===== src/rtl/alu181_nibble_sequencer.sv =====
// alu181_nibble_sequencer
//   Runs WIDTH-bit ALU operations on one external combinational 74181-style slice, one
//   nibble per clock, LSB nibble first. The active-low carry ripples between passes and
//   the result, final carry-out and A=B flag are assembled for a valid/ready consumer.
// Ports
//   clk, rst                    clock, synchronous active-high reset
//   in_valid/in_ready           request handshake
//   in_a, in_b                  WIDTH-bit operands
//   in_s, in_m, in_cnb          function select, mode (1 = logic), active-low carry-in
//   alu_a/b/s/m/cnb             drive to the slice
//   alu_f, alu_cn4b, alu_aeb    slice result, active-low carry-out, A=B
//   out_valid/out_ready         result handshake
//   out_f, out_cn4b, out_aeb    assembled result, final carry-out, AND of slice aeb
//   busy                        operation in progress or result pending
module alu181_nibble_sequencer #(
   parameter int unsigned WIDTH = 16
) (
   input  logic             clk,
   input  logic             rst,
   input  logic             in_valid,
   output logic             in_ready,
   input  logic [WIDTH-1:0] in_a,
   input  logic [WIDTH-1:0] in_b,
   input  logic [3:0]       in_s,
   input  logic             in_m,
   input  logic             in_cnb,
   output logic [3:0]       alu_a,
   output logic [3:0]       alu_b,
   output logic [3:0]       alu_s,
   output logic             alu_m,
   output logic             alu_cnb,
   input  logic [3:0]       alu_f,
   input  logic             alu_cn4b,
   input  logic             alu_aeb,
   output logic             out_valid,
   input  logic             out_ready,
   output logic [WIDTH-1:0] out_f,
   output logic             out_cn4b,
   output logic             out_aeb,
   output logic             busy
);

   localparam int unsigned NIBBLES = WIDTH / 4;
   localparam int unsigned IdxW    = (NIBBLES > 1) ? $clog2(NIBBLES) : 1;
   localparam logic [IdxW-1:0] LastIdx = IdxW'(NIBBLES - 1);

   typedef enum logic [1:0] {StIdle, StRun, StDone} state_t;

   state_t           r_state;
   state_t           w_state_next;
   logic [WIDTH-1:0] r_a;
   logic [WIDTH-1:0] r_b;
   logic [3:0]       r_s;
   logic             r_m;
   logic             r_carry;
   logic             r_aeb_acc;
   logic [IdxW-1:0]  r_idx;
   logic [WIDTH-1:0] r_f_work;
   logic [WIDTH-1:0] r_out_f;
   logic             r_out_cn4b;
   logic             r_out_aeb;

   logic             w_last;
   logic [WIDTH-1:0] w_nib_mask;
   logic [WIDTH-1:0] w_f_merged;

   assign w_last     = (r_idx == LastIdx);
   assign w_nib_mask = WIDTH'(4'hF) << {r_idx, 2'b00};
   // Working result with the current slice nibble inserted; on the last pass this is the
   // complete result, so the output register can load it in the same edge.
   assign w_f_merged = (r_f_work & ~w_nib_mask) | ((WIDTH'(alu_f) << {r_idx, 2'b00}) & w_nib_mask);

   always_ff @(posedge clk) begin
      if (rst) begin
         r_state <= StIdle;
      end else begin
         r_state <= w_state_next;
      end
   end

   always_comb begin
      w_state_next = r_state;
      in_ready     = 1'b0;
      out_valid    = 1'b0;
      busy         = 1'b0;
      alu_a        = 4'h0;
      alu_b        = 4'h0;
      alu_cnb      = 1'b1;
      alu_s        = r_s;
      alu_m        = r_m;
      unique case (r_state)
         StIdle: begin
            in_ready = 1'b1;
            if (in_valid) w_state_next = StRun;
         end
         StRun: begin
            busy    = 1'b1;
            alu_a   = 4'(r_a >> {r_idx, 2'b00});
            alu_b   = 4'(r_b >> {r_idx, 2'b00});
            alu_cnb = r_carry;
            if (w_last) w_state_next = StDone;
         end
         StDone: begin
            busy      = 1'b1;
            out_valid = 1'b1;
            if (out_ready) w_state_next = StIdle;
         end
         default: w_state_next = StIdle;
      endcase
   end

   always_ff @(posedge clk) begin
      if (rst) begin
         r_a        <= '0;
         r_b        <= '0;
         r_s        <= 4'h0;
         r_m        <= 1'b0;
         r_carry    <= 1'b1;
         r_aeb_acc  <= 1'b1;
         r_idx      <= '0;
         r_f_work   <= '0;
         r_out_f    <= '0;
         r_out_cn4b <= 1'b1;
         r_out_aeb  <= 1'b0;
      end else begin
         if (r_state == StIdle && in_valid) begin
            r_a       <= in_a;
            r_b       <= in_b;
            r_s       <= in_s;
            r_m       <= in_m;
            r_carry   <= in_cnb;
            r_aeb_acc <= 1'b1;
            r_idx     <= '0;
         end else if (r_state == StRun) begin
            r_f_work  <= w_f_merged;
            r_carry   <= alu_cn4b;
            r_aeb_acc <= r_aeb_acc & alu_aeb;
            if (w_last) begin
               // idx is left at the last nibble; it is reloaded on the next accept.
               r_out_f    <= w_f_merged;
               r_out_cn4b <= alu_cn4b;
               r_out_aeb  <= r_aeb_acc & alu_aeb;
            end else begin
               r_idx <= r_idx + 1'b1;
            end
         end
      end
   end

   assign out_f    = r_out_f;
   assign out_cn4b = r_out_cn4b;
   assign out_aeb  = r_out_aeb;

endmodule


===== config.mk =====
export PLATFORM = asap7
export DESIGN_NAME = alu181_nibble_sequencer
export DESIGN_NICKNAME = d
export VERILOG_FILES = /design/src/rtl/alu181_nibble_sequencer.sv
export SDC_FILE = /design/constraint.sdc
export NUM_CORES = 1
export LEC_CHECK = 0
export BUFFER_PORTS_ARGS = -buffer_cell BUFx2_ASAP7_75t_R
export CAP_MARGIN = 20
export CORE_MARGIN = 0.75
export CORE_UTILIZATION = 45
export CORNER = WC
export CTS_CLUSTER_SIZE = 28
export DETAILED_ROUTE_END_ITERATION = 10
export PLACE_DENSITY_LB_ADDON = 0.3
export SETUP_SLACK_MARGIN = 5.0
export SLEW_MARGIN = 5
export SYNTH_ARGS = -nofsm -noshare
export SYNTH_HDL_FRONTEND = slang
export SYNTH_SLANG_ARGS = --single-unit

===== constraint.sdc =====
# times in ps, capacitances in fF
create_clock -name clk -period 420 [get_ports clk]
set_clock_uncertainty 10 [all_clocks]
set_input_delay 21 -clock clk [delete_from_list [all_inputs] [get_ports clk]]
set_output_delay 21 -clock clk [all_outputs]
set_load 5 [all_outputs]

==> results of run 1 <==
power groups by stage:
stage          Clock (mW)  Combinational, mW  Sequential (mW)
2_1_floorplan           0             0.0529            0.185
3_3_place_gp            0             0.0552            0.187
3_5_place_dp            0             0.0554            0.187
4_1_cts             0.126             0.0681            0.180
5_1_grt             0.131             0.0734            0.181
6_report            0.125             0.0696            0.180
worst max-delay path by stage:
stage	slack (ps)	to	from	cells past startpoint
after detailed placement	28	alu_a[0]	r_idx[0]	4
final	3	alu_a[2]	r_idx[1]	5
after global routing	-12	alu_a[2]	r_idx[1]	5
after CTS	-7	alu_a[3]	r_idx[1]	5
after floorplan	74	r_f_work[4]	r_idx[0]	5
after global placement	37	alu_b[1]	r_idx[0]	4
tightest hold or removal path: cells and delay by family:
kind / cells / cell delay [ps]
AND/OR/NAND/NOR: 2 / 46
buffers and inverters: 2 / 49
AO/OA/AOI/OAI: 1 / 18
repair_timing:
item | CTS | global route
resized for setup | 9 | 23
hold buffers | 90 | 0
setup endpoints to repair | 10 | 12
cloned | 0 | 0
setup buffers | 7 | 1
hold endpoints to repair | 51 | 0
routing by layer:
layer / global-route usage / routed length [um] / up-vias
M7: 0 / 0 / -
M6: 0 / 0 / 0
M5: 0.03225 / 41 / 0
M4: 0.02751 / 79 / 47
M3: 0.1637 / 481 / 206
M2: 0.1781 / 391 / 2052
M1: - / - / 1649
cell usage in the layout, fill, tap and decap left out, types with 2 or more instances in the layout:
cell,netlist,routed
BUFx4,0,9
AND5x1,5,5
OA211x2,61,61
BUFx10,0,2
OR5x1,8,8
AND4x1,13,13
AO21x1,2,2
INVx2,1,2
AND2x2,3,2
BUFx3,14,6
BUFx2,63,183
INVx1,57,55
AOI211x1,16,16
OR3x1,5,5
NAND2x1,55,55
AO31x2,6,6
OAI21x1,2,2
OA21x2,10,10
AOI21x1,7,7
OR4x1,6,6
BUFx6f,5,9
DFFHQNx1,73,72
state kept, by name, summed over array words and instances, names as in the netlist:
register   count
r_f_work      12
out_cn4b       1
r_idx          2
alu_m          1
r_state        2
r_carry        1
r_aeb_acc      1
r_a           16
r_b           16
out_aeb        1
out_f         16
alu_s          4
cells by family (layout without fill, tap and decap cells):
kind of cell	Yosys count	in the layout
compound gates	105	105
simple gates	102	102
buf+inv	141	270
flops	73	73
through the flow:
step | hold WS [ps] | total power, mW | util
floorplan | 28.91 | 0.2384 | -
global placement | 57.23 | 0.2419 | 0.4845
detailed placement | 56.57 | 0.2421 | 0.4845
CTS | 6.171 | 0.3748 | 0.5632
global route | 4.966 | 0.3854 | 0.5696
finish | 8.288 | 0.3746 | 0.5696
final cells by class:
class,count,share of cell area
sequential,73,0.3159
timing repair buffer,197,0.2268
inverter,58,0.03849
multi-input combinational,207,0.3542
tap,80,0.03459
clock buffer,15,0.03005
==> flow_summary.json, run 1 <==
{
  "layout.nets": 594,
  "seq_power_share": 0.481,
  "postLayoutCellArea_um2": 67.43,
  "synthesis.nets": 469,
  "initial_core_util": 0.4584,
  "cts_max_level": 3,
  "globalplace.congestion": 0.5451,
  "num_antenna_cells": 0,
  "cp_common_cell": "BUFx6f",
  "drive_gt1_frac": 0.5509,
  "cp_data_required_time_ps": 389,
  "fmax_mhz": 2398,
  "hold_depth": 5,
  "register_area_um2": 21.30,
  "dr.pass1.iters": 2,
  "path_clk_slew_ps": 33,
  "vias": 3954,
  "detail_route.vias_per_cell": 6.276,
  "dpl.hpwl_um": 674,
  "critPathArrivalTime_ps": 386,
  "reg2reg_from": "r_idx[0]",
  "ys_warn_count": 1,
  "grt_pass1_wl_um": 1640,
  "hold_path_end": "r_idx[1]",
  "cts-buffers-inserted": 9,
  "drv_cap": 0,
  "worst_path_largest_cell_delay_ps": 104,
  "synth.ff_latch_count": 73,
  "slew_violations": 0,
  "rrSetupSlack_ps": 20,
  "die-area_um2": 155.8,
  "tightestPinTransition_ps": 189.8,
  "syn_to_final_growth_pct": 24.26,
  "synth_comb_area_leader": "compound AO/OA/AOI/OAI gates",
  "postPlaceCellArea_um2": 57.36,
  "grt_max_degree": 50,
  "crit_path_cell_trace": "BUFx6f > NAND2x1 > OA211x2 > OA21x2 > BUFx6f",
  "fin_tns_setup_ps": 0,
  "final_cells": 630,
  "fillCellCount": 598,
  "track_usage": 0.08201,
  "worstRegToRegCells": 5,
  "overflow": 0,
  "synth_top_area_frac": 0.3923,
  "place_inst": 517,
  "synth_cell_type_count": 29,
  "vdd_drop_max_mv": 3.306,
  "setup_violations": 0,
  "worst_slack_ps": 2.928,
  "pin_count": 83,
  "swShare": 0.2457,
  "drtIter0Drc": 101,
  "synth.avg_cell_area_um2": 0.1289,
  "path_class": "flop to output pin",
  "synth-simple-area-share": 0.1840,
  "ys_seq_area_frac": 0.3923,
  "crit_family": "flip-flops",
  "fp.dieW_um": 12.48,
  "hp-class": "input pin to flop",
  "synth_area_um2": 54.27,
  "rsz0062_at_grt": "true",
  "status": "finished clean",
  "finalHoldViolCount": 0,
  "insertion_delay_ps": 92,
  "routedWlPerCell_um": 1.578,
  "synth_xor_area_frac": 0,
  "synthAdderAreaFrac": 0,
  "core_um2": 118.4,
  "finalCritPeriodShare": 0.9930,
  "synthFlopType": "DFFHQNx1",
  "clock-root-buffer": "BUFx4",
  "synth_compound_area_frac": 0.2539,
  "end_kind": "output pin",
  "grt_pass1_vias": 3865,
  "period_minus_slack_ps": 417.1,
  "cp_max_fo": 13,
  "min_from": "in_valid",
  "crit_slowest_cell": "DFFHQNx2",
  "internal_power_mw": 0.2817,
  "synthTopCellsByArea": "DFFHQNx1, OA211x2, NAND2x1, BUFx2, AOI211x1",
  "critPathLaunchType": "flop",
  "yosysTopAreaCell": "DFFHQNx1",
  "fp-row-count": 40,
  "pre_cts_ws_ps": 28.20,
  "antenna_left": 0,
  "async_flop_share": 0,
  "wirelength_um": 994,
  "cts_tree": "done",
  "die_h_um": 12.48,
  "r2r-end": "out_f[10]",
  "ys_top_cells_by_count": "DFFHQNx1, BUFx2, OA211x2",
  "p_comb_frac": 0.186,
  "drc_errors": 0,
  "synthCells": 421,
  "numPortBuffers": 82,
  "relSlewSlack": 0.4068,
  "clkSinkCount": 73,
  "synth.most_common_cell": "DFFHQNx1",
  "crit_buf_inv": 2,
  "cts_buffer_depth": 2,
  "clkPwrFrac": 0.333,
  "power_leakage_nw": 861.8,
  "net-switching-power_mw": 0.09204,
  "power_density_nw_per_um2": 5556,
  "multi_input_area_um2": 23.88
}
Note: power is estimated with default switching activity, not from simulation.
==> run 2, diff against run 1 <==
--- a/config.mk
+++ b/config.mk
@@ -6,7 +6,6 @@
 export NUM_CORES = 1
 export LEC_CHECK = 0
 export BUFFER_PORTS_ARGS = -buffer_cell BUFx2_ASAP7_75t_R
-export CAP_MARGIN = 20
 export CORE_MARGIN = 0.75
 export CORE_UTILIZATION = 45
 export CORNER = WC
==> constraint.sdc (replaced) <==
# times in ps, capacitances in fF
create_clock -name clk -period 400 [get_ports clk]
set_clock_uncertainty 10 [all_clocks]
set_input_delay 20 -clock clk [delete_from_list [all_inputs] [get_ports clk]]
set_output_delay 20 -clock clk [all_outputs]
set_load 5 [all_outputs]
==> run 2 against run 1 <==
  * The flow now finishes with violations (negative setup slack)
  * Sequential share of layout area fell by 0.75 points
  * Wire length rose by 7.0%
  * First-iteration DRC count rose by 38%
  * Via count rose by 3.1%
  * Clock power rose by 26%
  * Setup slack got worse by 34 ps
  * Combinational power rose by 8.8%
  * Sequential power rose by 5%
  * Utilization rose by 1.4 points
  * Critical path depth did not move
  * Register-to-register slack got worse by 12 ps
  * Final area rose by 2.4%
  * Critical endpoint unchanged
  * Largest cell class unchanged
==> flow_summary.json, run 2 (synthesis gave the netlist of run 1 again) <==
{
  "status": "finished, violations left",
  "violations": "negative setup slack",
  "hp-class": "input pin to flop",
  "die_h_um": 12.48,
  "vias": 4076,
  "startpoint": "r_idx[1]",
  "hold_depth": 5,
  "postPlaceCellArea_um2": 57.58,
  "worstRegToRegCells": 4,
  "antenna_left": 0,
  "grt_max_degree": 43,
  "cts_tree": "done",
  "cp_data_required_time_ps": 370,
  "crit_slowest_cell": "DFFHQNx2",
  "die-area_um2": 155.8,
  "fp-row-count": 40,
  "fmax_mhz": 2319,
  "overflow": 0,
  "insertion_delay_ps": 94,
  "period_minus_slack_ps": 431.1,
  "relSlewSlack": 0.4062,
  "grt_pass1_vias": 3779,
  "syn_to_final_growth_pct": 27.30,
  "dr_wl_m4_um": 97,
  "drc_errors": 0,
  "wirelength_um": 1064,
  "cts_max_level": 3,
  "numPortBuffers": 82,
  "cts_buffer_depth": 2,
  "finalCritPeriodShare": 1.078,
  "core_um2": 118.4,
  "pin_count": 83,
  "crit_path_cell_trace": "BUFx6f > NAND2x1 > OA211x2 > OA21x2 > BUFx6f",
  "vdd_drop_max_mv": 3.711,
  "finalPower_mw": 0.4221,
  "cts-buffers-inserted": 9,
  "postLayoutCellArea_um2": 69.08,
  "num_antenna_cells": 0,
  "grt_pass1_wl_um": 1670,
  "critPathLaunchType": "flop",
  "finalHoldViolCount": 0,
  "cp_max_fo": 6,
  "detail_route.vias_per_cell": 6.389,
  "drive_gt1_frac": 0.5627,
  "cp_common_cell": "BUFx6f",
  "multi_input_area_um2": 23.98,
  "final_common_cell": "BUFx2",
  "dpl.hpwl_um": 672.9,
  "track_usage": 0.08329,
  "slew_violations": 0,
  "crit_family": "flip-flops",
  "layout.nets": 601,
  "setup_violations": 8,
  "clock-root-buffer": "BUFx4",
  "end_kind": "output pin",
  "power_density_nw_per_um2": 6111,
  "initial_core_util": 0.4584,
  "globalplace.congestion": 0.5369,
  "fp.dieW_um": 12.48,
  "fillCellCount": 599,
  "final_cell_mix": "BUFx2, DFFHQNx1, OA211x2",
  "drv_cap": 0,
  "tightestPinTransition_ps": 190.0,
  "dr.pass1.iters": 3,
  "crit_buf_inv": 2,
  "worst_slack_ps": -31.15,
  "register_area_um2": 21.30,
  "reg2reg_from": "r_idx[1]",
  "path_class": "flop to output pin",
  "routedWlPerCell_um": 1.668,
  "clkSinkCount": 73,
  "final_cells": 638,
  "power_leakage_nw": 908.1,
  "worst_path_largest_cell_delay_ps": 120,
  "place_inst": 519,
  "path_clk_slew_ps": 39,
  "wl_m3_um": 522,
  "topRoutingLayerUsed": "M5",
  "wl_m2_um": 413,
  "rsz0062_at_grt": "true",
  "critPathArrivalTime_ps": 401,
  "worst-path-stages": 5,
  "min_from": "alu_f[2]",
  "drtIter0Drc": 139
}
run 2: worst paths after layout:
kind	endpoint	slack, ps
min reg2reg	r_f_work[2]	74
min	out_f[14]	6
max	alu_a[2]	-31
max reg2reg	out_f[1]	8
run 2: metrics by stage:
stage	setup TNS [ps]	hold WS, ps	util	setup slack (ps)
2_1_floorplan	0	27.91	-	53.75
3_3_place_gp	0	57.23	0.4863	49.15
3_5_place_dp	0	57.33	0.4863	42.56
4_1_cts	-207.7	2.022	0.5696	-33.12
5_1_grt	-345.7	3.128	0.5835	-42.55
6_report	-235.1	5.660	0.5835	-31.15
run 2: timing repair:
item                       4_1_cts  5_1_grt
resized for setup               27       25
setup buffers                    3        7
setup endpoints to repair       11       15
pin swaps                        0        6
hold endpoints to repair        46        0
hold buffers                    88        0
cloned                           0        5
run 2: final cells by class:
class | count | area share
Timing Repair Buffer | 203 | 0.2360
Sequential cell | 73 | 0.3084
Clock inverter | 2 | 0.003166
Tap cell | 80 | 0.03377
Multi-Input combinational cell | 208 | 0.3472
Clock buffer | 14 | 0.03356
Inverter | 58 | 0.03799
run 2: where the power goes:
part | leakage, nW | switching, mW | internal, mW | total [mW]
Sequential | 199 | 0.00747 | 0.182 | 0.189
Combinational | 660 | 0.0342 | 0.0408 | 0.0757
Clock | 48.9 | 0.0635 | 0.0935 | 0.157
Total | 908 | 0.105 | 0.316 | 0.422
run 2: routing by layer:
metal	vias up	GRT usage
M7	-	0
M6	0	0
M5	0	0.01924
M4	49	0.03642
M3	215	0.1665
M2	2147	0.1845
M1	1665	-
run 2: worst reg2reg max path: cells and delay by family (launching register included):
family          cells  stage delay [ps]
simple gates        2              140
flops               1              130
buf+inv             1               51
compound gates      1               33
==> run 3, diff against run 2 <==
--- a/config.mk
+++ b/config.mk
@@ -13,6 +13,7 @@
 export DETAILED_ROUTE_END_ITERATION = 10
 export PLACE_DENSITY_LB_ADDON = 0.3
 export SETUP_SLACK_MARGIN = 5.0
+export SKIP_LAST_GASP = 1
 export SLEW_MARGIN = 5
 export SYNTH_ARGS = -nofsm -noshare
 export SYNTH_HDL_FRONTEND = slang
==> run 3 against run 2 <==
  * The flow still finishes with violations (negative setup slack)
  * Clock power is essentially flat
  * Global-route usage about the same
  * Final cell count did not move
  * Wire length grew 0.47%
  * Critical path depth did not move
  * Critical endpoint unchanged
  * Power is essentially flat
  * First-iteration DRC count fell by 5.8%
  * Non-clock buffer count did not move
  * Combinational power about the same
  * Utilization is essentially flat
  * Die area stayed put
  * Critical path type unchanged
==> flow_summary.json, run 3 (synthesis gave the netlist of run 1 again) <==
{
  "status": "finished, violations left",
  "violations": "negative setup slack",
  "postPlaceCellArea_um2": 57.58,
  "hold_path_end": "out_f[14]",
  "routedWlPerCell_um": 1.676,
  "crit_family": "flip-flops",
  "tightestPinTransition_ps": 190.2,
  "grt_util_m2": 0.1852,
  "finalHoldViolCount": 0,
  "track_usage": 0.08306,
  "grt-busiest-layer": "M2",
  "hp-class": "input pin to flop",
  "fillCellCount": 603,
  "path_class": "flop to output pin",
  "rrSetupSlack_ps": 7,
  "die_h_um": 12.48,
  "syn_to_final_growth_pct": 27.19,
  "fp.dieW_um": 12.48,
  "crit_slowest_cell": "DFFHQNx2",
  "drv_cap": 0,
  "fp-row-count": 40,
  "crit_path_cell_trace": "BUFx6f > NAND2x1 > OA211x2 > OA21x2 > BUFx6f",
  "finalCritPeriodShare": 1.077,
  "clock-root-buffer": "BUFx4",
  "final_util": 0.5830,
  "path_clk_slew_ps": 39,
  "multi_input_area_um2": 23.93,
  "fin_tns_setup_ps": -230.5,
  "critPathArrivalTime_ps": 401,
  "layout.nets": 601,
  "insertion_delay_ps": 94,
  "period_minus_slack_ps": 430.7,
  "cts_tree": "done",
  "worst_path_largest_cell_delay_ps": 120,
  "fmax_mhz": 2322,
  "power_leakage_nw": 906.9,
  "grt_pass1_wl_um": 1672,
  "initial_core_util": 0.4584,
  "cp_data_required_time_ps": 370,
  "cts-buffers-inserted": 9,
  "cts_max_level": 3,
  "critPathLaunchType": "flop",
  "antenna_left": 0,
  "detail_route.vias_per_cell": 6.428,
  "grt_max_degree": 43,
  "clkSinkCount": 73,
  "end_kind": "output pin",
  "final_cell_mix": "BUFx2, DFFHQNx1, OA211x2",
  "die-area_um2": 155.8,
  "setup_violations": 8,
  "min_from": "alu_f[2]",
  "cts_buffer_depth": 2,
  "dr.pass1.iters": 4,
  "vias": 4101,
  "r2r-end": "out_f[1]",
  "numPortBuffers": 82,
  "drtIter0Drc": 131,
  "globalplace.congestion": 0.5369,
  "vdd_drop_max_mv": 3.707,
  "register_area_um2": 21.30,
  "power_density_nw_per_um2": 6115,
  "worstRegToRegCells": 4,
  "postLayoutCellArea_um2": 69.02,
  "relSlewSlack": 0.4056,
  "reg2reg_from": "r_idx[1]",
  "slew_violations": 0,
  "cp_max_fo": 6,
  "gr-usage-m4": 0.03458,
  "final_common_cell": "BUFx2",
  "pin_count": 83,
  "cp_common_cell": "BUFx6f",
  "wirelength_um": 1069,
  "num_antenna_cells": 0,
  "overflow": 0,
  "core_um2": 118.4,
  "final_cells": 638,
  "hold_depth": 5,
  "gr-usage-m3": 0.1667,
  "drive_gt1_frac": 0.5609,
  "worst_slack_ps": -30.75,
  "rsz0062_at_grt": "true",
  "grt_pass1_vias": 3776,
  "dpl.hpwl_um": 672.9,
  "crit_buf_inv": 2,
  "place_inst": 519,
  "drc_errors": 0
}
==> run 3: cell types whose count changed in the layout (fill, tap and decap cells not counted) <==
| cell | delta |
|---|---|
| NAND2x1 | +1 |
| NAND2x2 | -1 |
==> run 3: how the worst max path moves through the flow <==
stage	startpoint	endpoint	slack [ps]	depth (start not counted)
after floorplan	r_idx[0]	r_f_work[4]	54	5
after global placement	r_idx[0]	alu_a[1]	49	4
after detailed placement	r_idx[0]	alu_a[1]	43	4
after CTS	r_idx[1]	alu_b[0]	-33	5
after global routing	r_idx[1]	alu_a[1]	-43	5
final	r_idx[1]	alu_a[2]	-31	5
==> run 3: tightest hold or removal path, cell delays in order <==
cell,delay (ps)
BUFx2,23
BUFx2,32
INVx1,17
OR4x1,27
AOI21x1,14
==> run 3: where the power goes <==
group	switching [mW]	internal, mW	total, mW
clock	0.0635	0.0935	0.157
combinational	0.0344	0.0407	0.0757
sequential	0.00737	0.182	0.189
==> run 3: what timing repair did <==
| item | in CTS | in global routing |
|---|---|---|
| hold endpoints to repair | 46 | 0 |
| endpoints found under the setup margin | 11 | 15 |
| pin swaps | 0 | 3 |
| gates cloned | 0 | 5 |
| hold buffers | 88 | 0 |
| resized for setup | 12 | 39 |
| setup buffers | 3 | 7 |
==> run 3: through the flow <==
step                hold slack [ps]  worst slack [ps]  power [mW]
finish                        5.092            -30.75      0.4221
global placement              57.23             49.15      0.2541
CTS                           2.022            -33.12      0.4184
detailed placement            57.33             42.56      0.2545
floorplan                     27.91             53.75      0.2503
global route                  3.128            -42.63      0.4334
==> run 3: layout make-up <==
cell class | count | area share
multi-input combinational | 208 | 0.3466
sequential | 73 | 0.3086
timing repair buffer | 203 | 0.2362
inverter | 58 | 0.03802
tap | 80 | 0.03380
clock buffer | 14 | 0.03359
clock inverter | 2 | 0.003169
==> run 3: routing by layer <==
layer  share of wire  wire length [um]  vias to the layer above
M6                 0                 0                        0
M1                 -                 -                     1665
M5             0.028                30                        0
M3              0.49               529                      215
M4             0.091                97                       45
M2              0.38               411                     2176
M7                 0                 0                        -
